**config.mk**
```make
export PLATFORM = ihp-sg13g2
export DESIGN_NAME = sad_accum_min
export DESIGN_NICKNAME = d
export VERILOG_FILES = /design/src/rtl/sad_accum_min.sv
export SDC_FILE = /design/constraint.sdc
export NUM_CORES = 1
export LEC_CHECK = 0
export BUFFER_PORTS_ARGS = -buffer_cell sg13g2_buf_4
export CORE_MARGIN = 25
export CORE_UTILIZATION = 30
export CTS_CLUSTER_SIZE = 6
export DETAILED_ROUTE_END_ITERATION = 16
export SYNTH_ARGS = -nofsm -noshare
export SYNTH_HDL_FRONTEND = slang
export SYNTH_SLANG_ARGS = --single-unit
```
**constraint.sdc**
```tcl
create_clock -name clk -period 3.9 [get_ports clk]
set_clock_uncertainty 0.05 [all_clocks]
set_input_delay 0.585 -clock clk [delete_from_list [all_inputs] [get_ports clk]]
set_output_delay 0.585 -clock clk [all_outputs]
set_load 0.02 [all_outputs]
```
**src/rtl/sad_accum_min.sv**
```systemverilog
// Block-SAD accumulator over ROWS row sums per candidate,
// tracking the minimum SAD and its index across a search.
module sad_accum_min #(
  parameter int IN_WIDTH  = 11,
  parameter int ROWS      = 8,
  parameter int ROW_CNT_W = 3,
  parameter int CAND_NUM  = 9,
  parameter int IDX_WIDTH = 4,
  parameter int SAD_WIDTH = 14
) (
  input  logic                 clk,
  input  logic                 rst_n,
  input  logic                 start_i,
  input  logic                 valid_i,
  input  logic [IN_WIDTH-1:0]  row_sum_i,
  output logic                 busy_o,
  output logic                 cand_valid_o,
  output logic [SAD_WIDTH-1:0] cand_sad_o,
  output logic [IDX_WIDTH-1:0] cand_idx_o,
  output logic [SAD_WIDTH-1:0] best_sad_o,
  output logic [IDX_WIDTH-1:0] best_idx_o,
  output logic                 done_o
);

  typedef enum logic {IDLE, ACC} state_t;

  state_t               state;
  logic [SAD_WIDTH-1:0] acc;
  logic [ROW_CNT_W-1:0] row_cnt;
  logic [IDX_WIDTH-1:0] cand_cnt;

  logic [SAD_WIDTH-1:0] sum;
  logic                 take;
  logic                 last_row;
  logic                 last_cand;

  always_comb begin
    sum       = acc + SAD_WIDTH'(row_sum_i);
    take      = (state == ACC) && valid_i && !start_i;
    last_row  = (row_cnt == ROW_CNT_W'(ROWS - 1));
    last_cand = (cand_cnt == IDX_WIDTH'(CAND_NUM - 1));
  end

  always_ff @(posedge clk or negedge rst_n) begin
    if (!rst_n) begin
      state        <= IDLE;
      acc          <= '0;
      row_cnt      <= '0;
      cand_cnt     <= '0;
      busy_o       <= 1'b0;
      cand_valid_o <= 1'b0;
      done_o       <= 1'b0;
      cand_sad_o   <= '0;
      cand_idx_o   <= '0;
      best_sad_o   <= '1;
      best_idx_o   <= '0;
    end else begin
      cand_valid_o <= 1'b0;
      done_o       <= 1'b0;
      // start_i outranks any row sampled in the same cycle
      unique case (1'b1)
        start_i: begin
          state      <= ACC;
          acc        <= '0;
          row_cnt    <= '0;
          cand_cnt   <= '0;
          busy_o     <= 1'b1;
          cand_sad_o <= '0;
          cand_idx_o <= '0;
          best_sad_o <= '1;
          best_idx_o <= '0;
        end
        (take && !last_row): begin
          acc     <= sum;
          row_cnt <= row_cnt + 1'b1;
        end
        (take && last_row): begin
          acc          <= '0;
          row_cnt      <= '0;
          cand_sad_o   <= sum;
          cand_idx_o   <= cand_cnt;
          cand_valid_o <= 1'b1;
          if (sum < best_sad_o) begin
            best_sad_o <= sum;
            best_idx_o <= cand_cnt;
          end
          if (last_cand) begin
            done_o   <= 1'b1;
            busy_o   <= 1'b0;
            state    <= IDLE;
            cand_cnt <= '0;
          end else begin
            cand_cnt <= cand_cnt + 1'b1;
          end
        end
        default: ;
      endcase
    end
  end

endmodule

```
==> impl_results.md, run 1 <==
* Status: finished with violations
* Failing checks: max-fanout violations
* Worst Path Arrival at 2.78 ns
* CP most frequent cell: a22oi_1
* Pin count of the biggest net entering global routing at 17
* Post-CTS resize count at 0
* Tap cells at 0
* PD cells at 224.9 nW/µm²
* Antenna cell count at 0
* GP Congestion at 0.4969
* Worst-Skew Late Latency at 0.29 ns
* TritonCTS Buffers at 17
* Vias in the first global route at 3689
* Final min period at 2.669 ns
* DRC viols at 0
* Multiplexer share of the synthesized area at 0%
* CP max-delay cell: and4_2
* Core box area at 23220 µm²
* Complex-gate fraction of the synthesized area at 18.22%
* FP Rows at 40
* Worst-margin pin slew at 0.3458 ns
* Clock sinks at 60
* Area share of the largest cell type after synthesis at 41.08%
* CP required at 4.01 ns
* Seq/Total Area, Yosys at 41.08%
* Flops & latches, synth at 60
* Die area at 41800 µm²
* Clock Tree Buf Depth at 2
* Crit-path max FO at 8
* DR WL/cell at 27.25 µm
* Tot GR Track Use at 5.150%
* IO buf count at 53
* CTS tree: done
* Synth area leaders: dfrbpq_1 (41%), o21ai_1 (7.4%), nand2_1 (6.9%), nor2_1 (5.0%), a21oi_1 (4.4%)
* Critical R2R Capture: best_idx_o[1]$_DFFE_PN0P_
* Mapped Area at 7156 µm²
* Number of buffers and inverters on the critical path at 2
* Synth top cells by count: nand2_1 (68), dfrbpq_1 (60), o21ai_1 (58)
* Most numerous cell in the Yosys netlist: nand2_1
* Simple-gate portion of the synthesized area at 26.73%
* Setup crit end: best_idx_o[1]$_DFFE_PN0P_
* CP startpoint: row_sum_i[8]
* Max-fanout violation count at 1
* H-tree depth at 4
* Worst R2R Path Depth at 12
* Worst path depth at 13
* Leading area contributor after synthesis: dfrbpq_1
* Inst Count DP at 552
* Root Driver: buf_8
* Final ANT Viol Nets at 0
* Via count at 3714
* VDD IR max at 2.830 mV
* First-pass iteration count of the detailed router at 4
* Mapped Nets at 523
* Initial antenna violation count at 0
* Clock-pin slew on the worst setup and hold paths at 0.03 ns
* Fraction of layout cells with a size suffix above 1 at 13.61%
* Detailed Route WL at 15610 µm
* Unrepaired setup endpoints after global routing: no
* Unique masters post-synth at 34
* Pleak at 970.5 nW
* # nets final at 586
* Ys flop type: dfrbpq_1
* Mapped Avg Cell Area at 14.09 µm²
* # IOs at 54
* Chip height at 204.4 µm
* Crit path cell chain: buf_4 > xor2_1 > and4_2 > nand3_1 > a22oi_1 > or3_1 > xnor2_1 > a221oi_1 > a22oi_1 > a21o_1 > a21oi_2 > buf_1 > o21ai_1
* Hold Path Class: reg2reg
* Gate count after technology mapping at 508
* WS Path Type: in2reg
* Reg2reg start: acc[8]$_DFFE_PN0P_
* FILL cells at 1507
* Finished Layout Cells at 573
* Setup_tns at 0 ns
* Routed vias/inst at 6.482
* Register-to-Register Setup Slack at 1.33 ns
* Post-synthesis xor/xnor area fraction at 4.869%
* Initial DRC count at 241
* Post-CTS Setup Bufs at 0
* Max-slew violations at 0
* Die X at 204.4 µm
* Largest family of logic cells by synthesized area: simple AND/OR/NAND/NOR gates
* Crit end category: register
* Final setup viols at 0
* Area growth from synthesis to layout at 18.15%
* Final Cycle Share at 68.42%
* Final hold vios at 0
* First-pass GRT wire length at 24630 µm
* Cts hold-fix bufs at 0
* Startpoint types: input port
* Max_cap viols at 0
* Largest stage delay, worst path at 0.29 ns
* Starting Density at 30.81%
* Placed wire-length estimate at 12720 µm
* Grt ovf at 0
* Top delay family on crit path: compound AO/OA/AOI/OAI gates
* FMAX at 374.7 MHz
* Synth Warn # at 1
* Slew headroom at 86.21%
metal layers:
metal	vias up	global-route usage [%]	wire length [µm]
Metal2	1720	12.77	8155
Metal4	0	0	403
Metal5	-	0	0
Metal3	81	8.307	7054
Metal1	1913	-	-
worst min path at each step:
stage / start / endpoint / slack (ns) / cells past startpoint
3_5_place_dp: best_idx_o[2]$_DFFE_PN0P_ / best_idx_o[2]$_DFFE_PN0P_ / 0.24 / 2
3_3_place_gp: best_sad_o[9]$_DFFE_PN1P_ / best_sad_o[9]$_DFFE_PN1P_ / 0.24 / 2
6_report: best_idx_o[2]$_DFFE_PN0P_ / best_idx_o[2]$_DFFE_PN0P_ / 0.24 / 2
2_1_floorplan: best_sad_o[2]$_DFFE_PN1P_ / best_sad_o[2]$_DFFE_PN1P_ / 0.22 / 2
5_1_grt: best_idx_o[2]$_DFFE_PN0P_ / best_idx_o[2]$_DFFE_PN0P_ / 0.27 / 2
4_1_cts: best_idx_o[2]$_DFFE_PN0P_ / best_idx_o[2]$_DFFE_PN0P_ / 0.25 / 2
layout make-up:
cell class / instances / area, µm² / share of cell area, %
Sequential cell: 60 / 2939 / 34.76
Multi-Input combinational cell: 373 / 3565 / 42.17
Clock inverter: 4 / 21.77 / 0.2575
Inverter: 38 / 206.8 / 2.446
Clock buffer: 17 / 749.3 / 8.863
Timing Repair Buffer: 81 / 972.5 / 11.50
sequential cells by signal, indices dropped and copies added, names as in the netlist:
| register | cells |
|---|---|
| acc | 14 |
| best_idx_o | 4 |
| cand_idx_o | 4 |
| cand_valid_o | 1 |
| best_sad_o | 14 |
| done_o | 1 |
| cand_cnt | 4 |
| state | 1 |
| row_cnt | 3 |
| cand_sad_o | 14 |
report_power, final:
group	switching (mW)	internal [mW]
clock	0.230	0.615
combinational	0.125	0.0657
sequential	0.0131	0.851
placed cells by master (no fill, tap or decap), drive strengths merged:
cell type	instances
and2	11
nand3b	5
a21o	10
o21ai	58
a22oi	16
nor4	6
xnor2	14
nand2	69
a221oi	8
inv	42
nand4	5
or3	7
nand3	18
and4	2
nand2b	2
nor3	19
or4	2
or2	12
a21oi	38
nor2	50
dfrbpq	60
and3	10
xor2	10
nor2b	1
buf	98
worst min-delay path: stages, from the launching register on:
cell	delay, ns
dfrbpq_1	0.18
nand2_1	0.04
o21ai_1	0.04
logic make-up after synthesis:
logic type,Yosys count
buf+inv,75
flops,60
xor+xnor,24
compound gates,130
simple gates,219
stage by stage:
| stage | setup WS [ns] | utilization, % | total power [mW] | hold slack (ns) | cell area, µm² |
|---|---|---|---|---|---|
| detailed placement | 0.9347 | 33.09 | 1.059 | 0.2414 | 7684 |
| global route | 0.9827 | 36.41 | 1.966 | 0.2747 | 8455 |
| global placement | 1.033 | 33.09 | 1.053 | 0.2412 | 7684 |
| floorplan | 1.398 | - | 1.016 | 0.2213 | 7156 |
| CTS | 1.220 | 36.41 | 1.908 | 0.2491 | 8455 |
| finish | 1.231 | 36.41 | 1.901 | 0.2412 | 8455 |
Note: power is estimated with default switching activity, not from simulation.
==> inputs of run 2 (changes only) <==
Settings changed: ABC_AREA set to 1.
Clock period 3.9 ns to 2.4 ns, I/O delays scaled along.
==> run 2 against run 1 <==
The run still ends with max-fanout violations unresolved. Design area shrank 14%. Sequential power up 61%. Setup slack got worse by 1.1 ns. Flip-flop and latch count did not move. Routed wire length fell by 20%. Via count decreased by 22%. Total power is 28% higher. Clock-buffer cell count stayed put. Critical path depth rose by 10. Non-clock buffer count up 25. Largest cell class is now flip-flops and latches.
==> impl_results.md, run 2 <==
* Startpoint types: register
* CP required at 2.56 ns
* Root Driver: buf_4
* Largest stage delay, worst path at 0.19 ns
* WHS at 0.1762 ns
* Antenna cell count at 0
* Clock-pin slew on the worst setup and hold paths at 0.03 ns
* Mapped Nets at 407
* PD cells at 335.2 nW/µm²
* Setup WS pre-CTS at -0.06595 ns
* Fraction of layout cells with a size suffix above 1 at 21.37%
* Worst-Skew Late Latency at 0.33 ns
* FP Rows at 35
* Area growth from synthesis to layout at 27.71%
* Pin count of the biggest net entering global routing at 17
* Synth Warn # at 1
* Slew headroom at 90.06%
* Max-slew violations at 0
* Final ANT Viol Nets at 0
* DR WL/cell at 24.55 µm
* First-pass iteration count of the detailed router at 4
* Initial DRC count at 119
* CP max-delay cell: dfrbpq_2
* # IOs at 54
* Pleak at 716.4 nW
* FMAX at 447.6 MHz
* # nets final at 523
* Most numerous cell in the Yosys netlist: nand2_1
* Via count at 2881
* Crit path cell chain: nand2_2 > o21ai_1 > nand2_2 > nand2_2 > nand2_2 > nand2_2 > nand2_2 > nand2_2 > nand2_2 > nand3_1 > nand3_1 > nand2_1 > nand2_2 > nand2_2 > nand4_1 > xnor2_1 > a21oi_2 > nand2_2 > nand2_2 > nand2_2 > buf_8 > nand2_1 > nand2_2
* Leading area contributor after synthesis: dfrbpq_1
* TritonCTS Buffers at 17
* Worst Path Arrival at 2.39 ns
* CTS tree: done
* IO buf count at 53
* Synth area leaders: dfrbpq_1 (52%), nand2_1 (15%), o21ai_1 (6.6%), nand3_1 (5.9%), nand2_2 (4.8%)
* WS Path Type: reg2reg
* Area share of the largest cell type after synthesis at 51.84%
* Tot GR Track Use at 4.800%
* Status: finished with violations
* Flops & latches, synth at 60
* Ys flop type: dfrbpq_1
* Final Cycle Share at 93.08%
* Mapped Area at 5670 µm²
* Placed wire-length estimate at 9716 µm
* Unique masters post-synth at 23
* DRC viols at 0
* Mapped Avg Cell Area at 14.46 µm²
* Clock sinks at 60
* Final worst slack at 0.1660 ns
* Crit end category: register
* GP Congestion at 0.4824
* Gate count after technology mapping at 392
* Detailed Route WL at 12520 µm
* Final min period at 2.234 ns
* Chip height at 187.5 µm
* Vias in the first global route at 2819
* Failing checks: max-fanout violations
* Die area at 35150 µm²
* H-tree depth at 4
* Biggest registers after layout: acc: 14 flops, best_sad_o: 14 flops, cand_sad_o: 14 flops
* Final setup viols at 0
* Grt ovf at 0
* Cts hold-fix bufs at 0
* First-pass GRT wire length at 19120 µm
* Die X at 187.5 µm
* Tap cells at 0
* Most common cell after layout, fill and taps aside: nand2_1
* Routed vias/inst at 5.649
* Max-fanout violation count at 1
* Synth top cells by count: nand2_1 (117), dfrbpq_1 (60), inv_1 (45)
* Hold Path Class: in2reg
* Seq/Total Area, Yosys at 51.84%
* Worst-margin pin slew at 0.2492 ns
* VDD IR max at 11.45 mV
* Final hold vios at 0
* Starting Density at 31.33%
* Clock Tree Buf Depth at 2
* Max_cap viols at 0
* Commonest cells after routing, fill and taps aside: nand2_1 (116), dfrbpq_1 (58), buf_4 (55)
* CP most frequent cell: nand2_2
* Crit-path max FO at 5
* Initial antenna violation count at 0
* Core box area at 18100 µm²
## run 2: cell type report
| cell class | instances | area [µm²] |
|---|---|---|
| Sequential cell | 60 | 2943 |
| Clock inverter | 4 | 21.77 |
| Clock buffer | 17 | 391.9 |
| Fill cell | 1162 | 10860 |
| Timing Repair Buffer | 106 | 1230 |
| Multi-Input combinational cell | 277 | 2402 |
| Inverter | 46 | 252.2 |
## run 2: logic make-up (layout without fill, tap and decap cells)
group                  Yosys count  in the layout  share of synthesized area (%)
AO/OA/AOI/OAI                   50             50                          8.287
XOR/XNOR                        12             12                          3.072
buffers and inverters           55            173                          5.920
flip-flops                      60             60                          51.84
AND/OR/NAND/NOR                215            215                          30.88
## run 2: path summary, 6_finish.rpt
check | slack [ns] | cells past startpoint | start | endpoint
worst min-delay path | 0.18 | 3 | start_i | state$_DFFE_PN0P_
min in group asynchronous | 0.20 | 1 | rst_n | cand_cnt[2]$_DFFE_PN0P_
worst max register to register | 0.17 | 23 | acc[0]$_DFFE_PN0P_ | best_sad_o[2]$_DFFE_PN1P_
max in group asynchronous | 1.53 | 3 | rst_n | acc[10]$_DFFE_PN0P_
worst min register to register | 0.24 | 2 | cand_sad_o[6]$_DFFE_PN0P_ | cand_sad_o[6]$_DFFE_PN0P_
worst max-delay path | 0.17 | 23 | acc[0]$_DFFE_PN0P_ | best_sad_o[2]$_DFFE_PN1P_
## run 2: per-stage QoR
step	cells	instance area, µm²	setup TNS, ns	total power, mW	utilization (%)
finish	510	7241	0	2.427	40.01
detailed placement	471	6668	-0.8026	1.626	36.84
CTS	492	7082	0	2.426	39.13
floorplan	392	5670	0	1.541	-
global route	510	7241	-0.01634	2.519	40.01
global placement	471	6668	-0.001789	1.621	36.84
## run 2: repair_timing
item                                    CTS  global route
resized for setup                         0             7
endpoints found under the setup margin    0            17
setup buffers                             0            18
## run 2: per-layer routing
metal	global-route usage [%]	vias up	routed length [µm]
Metal1	-	1523	-
Metal2	11.80	1290	6851
Metal3	7.815	64	5423
Metal4	0	4	233
Metal5	0	-	13
## run 2: where the power goes
group          total, mW  internal, mW  switching, mW
Clock              0.798         0.506          0.291
Combinational      0.235        0.0903          0.144
Sequential          1.39          1.38         0.0124
Total               2.43          1.98          0.448
## run 2: worst max-delay path: cells and delay by family (launching register included)
kind                   cells  cell delay, ns
AND/OR/NAND/NOR           19            1.32
AO/OA/AOI/OAI              2            0.26
flip-flops                 1            0.19
XOR/XNOR                   1            0.19
buffers and inverters      1            0.12
==> inputs of run 3 (changes only) <==
Settings changed: CELL_PAD_IN_SITES_DETAIL_PLACEMENT set to 0, CELL_PAD_IN_SITES_GLOBAL_PLACEMENT set to 1, PLACE_DENSITY_LB_ADDON set to 0.1.
==> run 3 against run 2 <==
The flow still finishes with violations (max-fanout violations). Maximum frequency up 5.6%. Clock-buffer cell count stayed put. Sequential power hardly changed. Largest power group unchanged. Non-clock buffer count fell by 8. Final cell count decreased by 1.6%. First-iteration DRC count fell by 50%. Global-route usage increased by 0.20 points. Utilization is 0.50 points lower. Critical path depth unchanged. Critical endpoint is now best_sad_o[11]$_DFFE_PN1P_. Routed wire length grew 0.52%.
==> impl_results.md, run 3 (same netlist as run 2, synthesis figures left out) <==
* Status: finished with violations
* Failing checks: max-fanout violations
* Area after DPL at 6711 µm²
* Placed wire-length estimate at 10000 µm
* GP Congestion at 0.4778
* Total power draw at 2.434 mW
* H-tree depth at 4
* Final setup viols at 0
* Final ANT Viol Nets at 0
* Worst Path Arrival at 2.27 ns
* DR WL/cell at 25.07 µm
* Crit end category: register
* Max-fanout violation count at 1
* FP Rows at 35
* FILL cells at 1188
* Initial antenna violation count at 0
* Metal3 routed wirelength at 5850 µm
* # IOs at 54
* Metal4 wire len at 43 µm
* Most common cell after layout, fill and taps aside: nand2_1
* Commonest cells after routing, fill and taps aside: nand2_1 (115), dfrbpq_1 (58), buf_4 (54)
* TritonCTS Buffers at 17
* Antenna cell count at 0
* Max_cap viols at 0
* Worst-margin pin slew at 0.2658 ns
* FMAX at 472.7 MHz
* Routed vias/inst at 5.452
* Register-to-Register Setup Slack at 0.28 ns
* Slew headroom at 89.40%
* Chip height at 187.5 µm
* IO buf count at 53
* Vias in the first global route at 2992
* Die area at 35150 µm²
* Fraction of layout cells with a size suffix above 1 at 21.51%
* First-pass GRT wire length at 20090 µm
* Post-route cell area at 7151 µm²
* Root Driver: buf_4
* Worst-Skew Late Latency at 0.33 ns
* Grt ovf at 0
* Clock sinks at 60
* Setup WS pre-CTS at -0.01575 ns
* Unrepaired setup endpoints after global routing: no
* Tap cells at 0
* VDD IR max at 21.57 mV
* Final hold vios at 0
* Final worst slack at 0.2846 ns
* Pleak at 718.1 nW
* Biggest registers after layout: acc: 14 flops, best_sad_o: 14 flops, cand_sad_o: 14 flops
* PD cells at 340.4 nW/µm²
* CP required at 2.56 ns
* Area growth from synthesis to layout at 26.11%
* Starting Density at 31.33%
* Core box area at 18100 µm²
* First-pass iteration count of the detailed router at 4
* Die X at 187.5 µm
* Final Cycle Share at 88.14%
* # nets final at 515
* Metal2 wire length at 6692 µm
* DRC viols at 0
* WS Path Type: reg2reg
* Clock-pin slew on the worst setup and hold paths at 0.03 ns
* Detailed Route WL at 12590 µm
* Startpoint types: register
* Via count at 2737
* Initial DRC count at 60
* Final min period at 2.115 ns
* Hold Path Class: in2async
* Pin count of the biggest net entering global routing at 17
* Tot GR Track Use at 5.004%
* Max-slew violations at 0
* CTS tree: done
* Crit-path max FO at 5
* Clock Tree Buf Depth at 2
-- run 3: per-stage QoR --
| step | utilization, % | hold slack [ns] | setup TNS (ns) | cells |
|---|---|---|---|---|
| floorplan | - | 0.2160 | 0 | 392 |
| global placement | 37.08 | 0.2306 | -0.01471 | 480 |
| detailed placement | 37.08 | 0.2322 | -0.1019 | 480 |
| CTS | 39.37 | 0.1475 | 0 | 501 |
| global route | 39.51 | 0.1350 | 0 | 502 |
| finish | 39.51 | 0.1638 | 0 | 502 |
-- run 3: timing repair --
action	4_1_cts	5_1_grt
setup buffers	0	1
resized for setup	0	6
setup endpoints to repair	0	16
hold buffers	0	0
-- run 3: critical path, cell delays in order (launching register included) --
cell      delay, ns
dfrbpq_2       0.21
nand2_2        0.06
o21ai_1        0.12
nand2_2        0.08
nand2_2        0.05
nand2_2        0.05
nand2_2        0.04
nand2_2        0.06
nand2_2        0.04
nand2_2        0.05
nand3_1        0.08
nand3_1        0.10
nand2_1        0.06
nand2_2        0.06
nand2_2        0.04
nand4_1        0.14
xnor2_1        0.18
inv_2          0.06
a21oi_2        0.07
nand2_2        0.10
nand2_2        0.08
buf_1          0.12
nand2_2        0.05
nand2_1        0.03
-- run 3: layer usage --
| metal | share of wire [%] | global-route usage, % | up-vias |
|---|---|---|---|
| Metal2 | 53 | 11.88 | 1230 |
| Metal3 | 46 | 8.481 | 6 |
| Metal1 | - | - | 1501 |
| Metal5 | 0 | 0 | - |
| Metal4 | 0.34 | 0 | 0 |
-- run 3: final cells by class --
class,count,area [µm²],area share [%]
sequential,60,2943,41.16
multi-input combinational,277,2408,33.67
timing repair buffer,98,1134,15.86
clock buffer,17,391.9,5.481
inverter,46,252.2,3.527
clock inverter,4,21.77,0.3045
-- run 3: power breakdown --
part | internal [mW] | switching [mW] | total, mW
sequential | 1.38 | 0.0122 | 1.39
clock | 0.506 | 0.300 | 0.807
combinational | 0.0879 | 0.146 | 0.233
-- run 3: worst paths after layout --
path | startpoint | end | cells after the start
max in group asynchronous | rst_n | best_sad_o[9]$_DFFE_PN1P_ | 4
min in group clk | start_i | state$_DFFE_PN0P_ | 3
setup / recovery | acc[0]$_DFFE_PN0P_ | best_sad_o[11]$_DFFE_PN1P_ | 23
setup reg to reg | acc[0]$_DFFE_PN0P_ | best_sad_o[11]$_DFFE_PN1P_ | 23
hold reg to reg | best_sad_o[10]$_DFFE_PN1P_ | best_sad_o[10]$_DFFE_PN1P_ | 2
hold / removal | rst_n | best_idx_o[0]$_DFFE_PN0P_ | 1
